## config.mk

```make
export PLATFORM = ihp-sg13g2
export DESIGN_NAME = quad_gen
export DESIGN_NICKNAME = d
export VERILOG_FILES = /design/src/rtl/quad_gen.sv
export SDC_FILE = /design/constraint.sdc
export NUM_CORES = 1
export LEC_CHECK = 0
export BUFFER_PORTS_ARGS = -buffer_cell sg13g2_buf_2
export CAP_MARGIN = 20
export CELL_PAD_IN_SITES_DETAIL_PLACEMENT = 2
export CELL_PAD_IN_SITES_GLOBAL_PLACEMENT = 2
export CORE_MARGIN = 20
export CORE_UTILIZATION = 38
export DETAILED_ROUTE_END_ITERATION = 8
export GPL_ROUTABILITY_DRIVEN = 0
export PLACE_DENSITY_LB_ADDON = 0.1
export SETUP_SLACK_MARGIN = 0.5
export SLEW_MARGIN = 10
export SYNTH_ARGS = -nofsm -noshare
export SYNTH_HDL_FRONTEND = slang
export SYNTH_SLANG_ARGS = --single-unit
```

## constraint.sdc

```tcl
create_clock -name clk -period 2.4 [get_ports clk]
set_clock_uncertainty 0.05 [all_clocks]
set_input_delay 0.48 -clock clk [delete_from_list [all_inputs] [get_ports clk]]
set_output_delay 0.48 -clock clk [all_outputs]
set_load 0.02 [all_outputs]
```

## src/rtl/quad_gen.sv

```systemverilog
`default_nettype none
// ============================================================================
// Module   : quad_gen
// Purpose  : Quadrature A/B generator. Walks an internal position toward a
//            loaded target, one Gray-code edge per step, with a fixed number
//            of clocks between edges. Takes the shortest modular path; a tie
//            goes forward.
// Revision : 1.0 - initial release
// ============================================================================
module quad_gen #(
  parameter int WIDTH    = 10,
  parameter int STEP_DIV = 1000
) (
  input  logic             clk,
  input  logic             reset,     // asynchronous, active-low
  input  logic             load,
  input  logic [WIDTH-1:0] target,
  input  logic             hold,
  output logic             a,
  output logic             b,
  output logic [WIDTH-1:0] position,
  output logic             busy,
  output logic             done
);

  // Timer only has to hold STEP_DIV-1, so clog2(STEP_DIV) bits are enough.
  localparam int TW = (STEP_DIV > 2) ? $clog2(STEP_DIV) : 1;
  localparam logic [TW-1:0]    RELOAD = TW'(STEP_DIV - 1);
  localparam logic [TW-1:0]    T_ONE  = TW'(1);
  localparam logic [WIDTH-1:0] P_ONE  = WIDTH'(1);
  localparam logic [WIDTH-1:0] HALF   = {1'b1, {(WIDTH-1){1'b0}}};

  logic [WIDTH-1:0] target_reg;
  logic [TW-1:0]    timer;
  logic [WIDTH-1:0] diff;
  logic             forward;
  logic [WIDTH-1:0] next_pos;

  // Direction and next position: shortest modular path, exact half goes forward.
  always_comb begin
    diff     = target_reg - position;
    forward  = (diff <= HALF);
    next_pos = forward ? (position + P_ONE) : (position - P_ONE);
  end

  assign busy = (position != target_reg);

  // Target capture, step timer, position and A/B encoding.
  always_ff @(posedge clk or negedge reset) begin
    if (!reset) begin
      target_reg <= '0;
      position   <= '0;
      timer      <= '0;
      a          <= 1'b0;
      b          <= 1'b0;
      done       <= 1'b0;
    end else begin
      done <= 1'b0;
      if (load) begin
        target_reg <= target;
      end
      if (!busy) begin
        // Idle keeps the timer at zero so a fresh load steps on the next edge.
        timer <= '0;
      end else if (!hold) begin
        if (timer == '0) begin
          position <= next_pos;
          // Gray code of position[1:0]: 0->00, 1->10, 2->11, 3->01.
          a        <= next_pos[1] ^ next_pos[0];
          b        <= next_pos[1];
          timer    <= RELOAD;
          done     <= (next_pos == target_reg);
        end else begin
          timer <= timer - T_ONE;
        end
      end
    end
  end

endmodule
`default_nettype wire

```

==> impl_results.md <==
- Result of the run: complete, no violations
- Cts hold-fix bufs: 0
- Vias in the first global route: 2278
- TritonCTS Sinks: 32
- Post-synthesis cell count: 270
- Setup ws final: 532 ps
- Via density: ~6.3
- Post-DP HPWL: between 7000 and 8000 um
- WL final: around 10000 um
- Initial antenna violation count: 0
- Core Util, Final: 0.476
- LEAKAGE: 344 nW
- Sequential power share: 0.585
- Drc violations: 0
- Syn Nets: ~280
- Wl on Metal2: about 5800 um
- Crit start category: flip-flop
- Syn Std Cell Area: roughly 0.0040 sq mm
- Slew Viols, Final: 0
- Sequential share of the synthesized area: 0.388
- Core area: between 0.01 and 0.015 sq mm
- Switching Fraction: 0.242
- Final Critical Period: 1870 ps
- Fin nets: 353
- Final cell count without fillers: 337
- Arrival @ worst endpoint: just under 2000 ps
- First-pass GRT wire length: 14900 um
- Drt wl/cell: between 20 and 30 um
- Tap Count: 0
- CP Class: flip-flop to flip-flop
- Clock Latency Late Sink: approximately 230 ps
- Pint: about 1.2 mW
- Max-fanout violation count: 0
- Tcrit/Tclk final: 0.778
- Grt ovf: 0
- Clock share of power: 0.170
- Tot Pwr: roughly 1.6 mW
- Fin area: ~0.0048 sq mm
- Starting density of the core: 0.400
- Ys Warns: 1
- Metal4 WL post-DR: 171 um
- Final Setup Violations: 0
- DP Area: approximately 0.0043 sq mm
- H-tree depth: 3
- # IOs: 28
- Port bufs: 27
- Hold Worst Slack: between 200 and 250 ps
- Routed wl Metal3: between 4000 and 5000 um
- CTS tree: built
- Placed Cells: roughly 300
- Synth unique cells: 34
- Largest net degree at the start of global routing: 9
- Die width: between 100 and 150 um
- DR pass1 iterations: 4
- GR Util All Layers: 0.0664
- Drt first-iter violations: 174
- Peak VDD IR: between 2 and 3 mV
- Switching pwr: 383 uW
- RSZ-0062 raised after global routing: yes
- Die height: around 140 um
- Clock-pin slew on the worst setup and hold paths: around 40 ps
- Maximum clock rate: around 540 MHz
- Max-slew headroom: 0.897
- CTS Root Cell: buf_4
- Clock buffer depth: 2
- Avg Inst Size Synth: 15.0 sq um
- Num CTS Buffers: 9
- Area delta synth->final: 19.1%
- Uppermost routed layer: Metal4
- Number of synthesized register bits: 32
- DP Worst Slack: about 310 ps
- Required time of the critical path: ~2500 ps
- Worst-margin pin slew: around 260 ps
- Final Hold Violating Endpoints: 0
- Setup TNS: 0 ps
- Pwr dens: 329 mW/mm^2
- Number of vias in the routed layout: about 2100
- Crit Path Max Fanout: 6
- Post-route antenna net violation count: 0
- Ant diodes: 0
- Row count: 26
- Worst setup EP type: flip-flop
- Maxcap violations: 0
- Share of cells above drive strength 1: 0.249
- Logic pwr share: 0.245
- Die footprint: 0.0205 sq mm
- Hold Path Class: flip-flop to flip-flop
per-layer routing:
metal,vias to the layer above,track usage
Metal5,-,0
Metal4,0,0
Metal3,24,0.0974
Metal2,1008,0.178
Metal1,1091,-
repair_timing:
item	in CTS	in global routing
setup buffers	6	21
gates resized for setup	19	27
pin swaps	5	12
endpoints found under the setup margin	4	10
power by group through the flow:
stage                     registers (mW)  clock network (mW)  logic (mW)
final                              0.923               0.269       0.387
after global routing               0.933               0.303       0.428
after CTS                          0.926               0.280       0.338
after detailed placement           0.930                   0       0.313
after global placement             0.925                   0       0.308
after floorplan                    0.925                   0       0.222
worst paths after layout:
check,start,endpoint,slack (ps),cells after the start
min,timer[3],timer[3],250,2
max,position[2],done,530,11
min in group asynchronous,reset,target_reg[5],400,1
max reg2reg,position[2],done,530,11
max in group asynchronous,reset,timer[6],1320,3
min reg2reg,timer[3],timer[3],250,2
worst max-delay path: stages, from the launching register on:
cell and delay, ps:
dfrbpq_2 210, nand2b_1 110, a221oi_1 150, a21o_1 190, a21oi_2 80, a221oi_1 220, a21oi_2 170, buf_8 120
nor2_2 60, a22oi_1 100, a221oi_1 170, and3_1 140
cells by family (layout without fill, tap and decap cells):
group                     after synthesis  count (layout)  share of synthesized area
xor gates and xnor gates               23              23                     0.0827
buffers and inverters                  25              92                     0.0521
AOI/OAI and AO/OA                      48              48                      0.124
and+or+nand+nor                       129             129                      0.294
muxes                                  13              13                     0.0584
DFF                                    32              32                      0.388
final cells by class:
cell class,instances,area [sq um]
clock buffers,9,131
fillers,680,5290
inverters,12,68.9
multi-input cells,213,2350
flip-flops and latches,32,1590
repair buffers,71,662
synthesized netlist by cell type (all sizes together):
cell,instances,area (sq um)
nor3,9,81.6
dfrbpq,32,1570
mux2,13,236
a22oi,2,21.7
a21oi,15,142
nand3,5,45.4
or2,5,45.4
buf,13,145
and2,14,127
and4,1,14.5
nand2,21,152
a21o,3,39.9
nor2b,14,127
inv,12,65.3
xnor2,15,218
nor4,7,87.1
nand3b,2,25.4
or3,6,76.2
nand4,4,43.5
and3,4,50.8
nand2b,13,123
nor2,22,160
a221oi,8,116
o21ai,20,181
or4,2,29.0
xor2,8,116
cells in the final DEF, fill, tap and decap left out, drive strengths merged, types with 3 or more instances in the layout:
cell type | netlist | final
buf | 13 | 80
o21ai | 20 | 20
nor4 | 7 | 7
nand2b | 13 | 13
inv | 12 | 12
a21oi | 15 | 15
nand3 | 5 | 5
nor2 | 22 | 22
nor2b | 14 | 14
a21o | 3 | 3
nor3 | 9 | 9
dfrbpq | 32 | 32
and3 | 4 | 4
xor2 | 8 | 8
and2 | 14 | 14
or2 | 5 | 5
mux2 | 13 | 13
nand4 | 4 | 4
xnor2 | 15 | 15
or3 | 6 | 6
a221oi | 8 | 8
nand2 | 21 | 21
(Power assumes the default switching activity.)
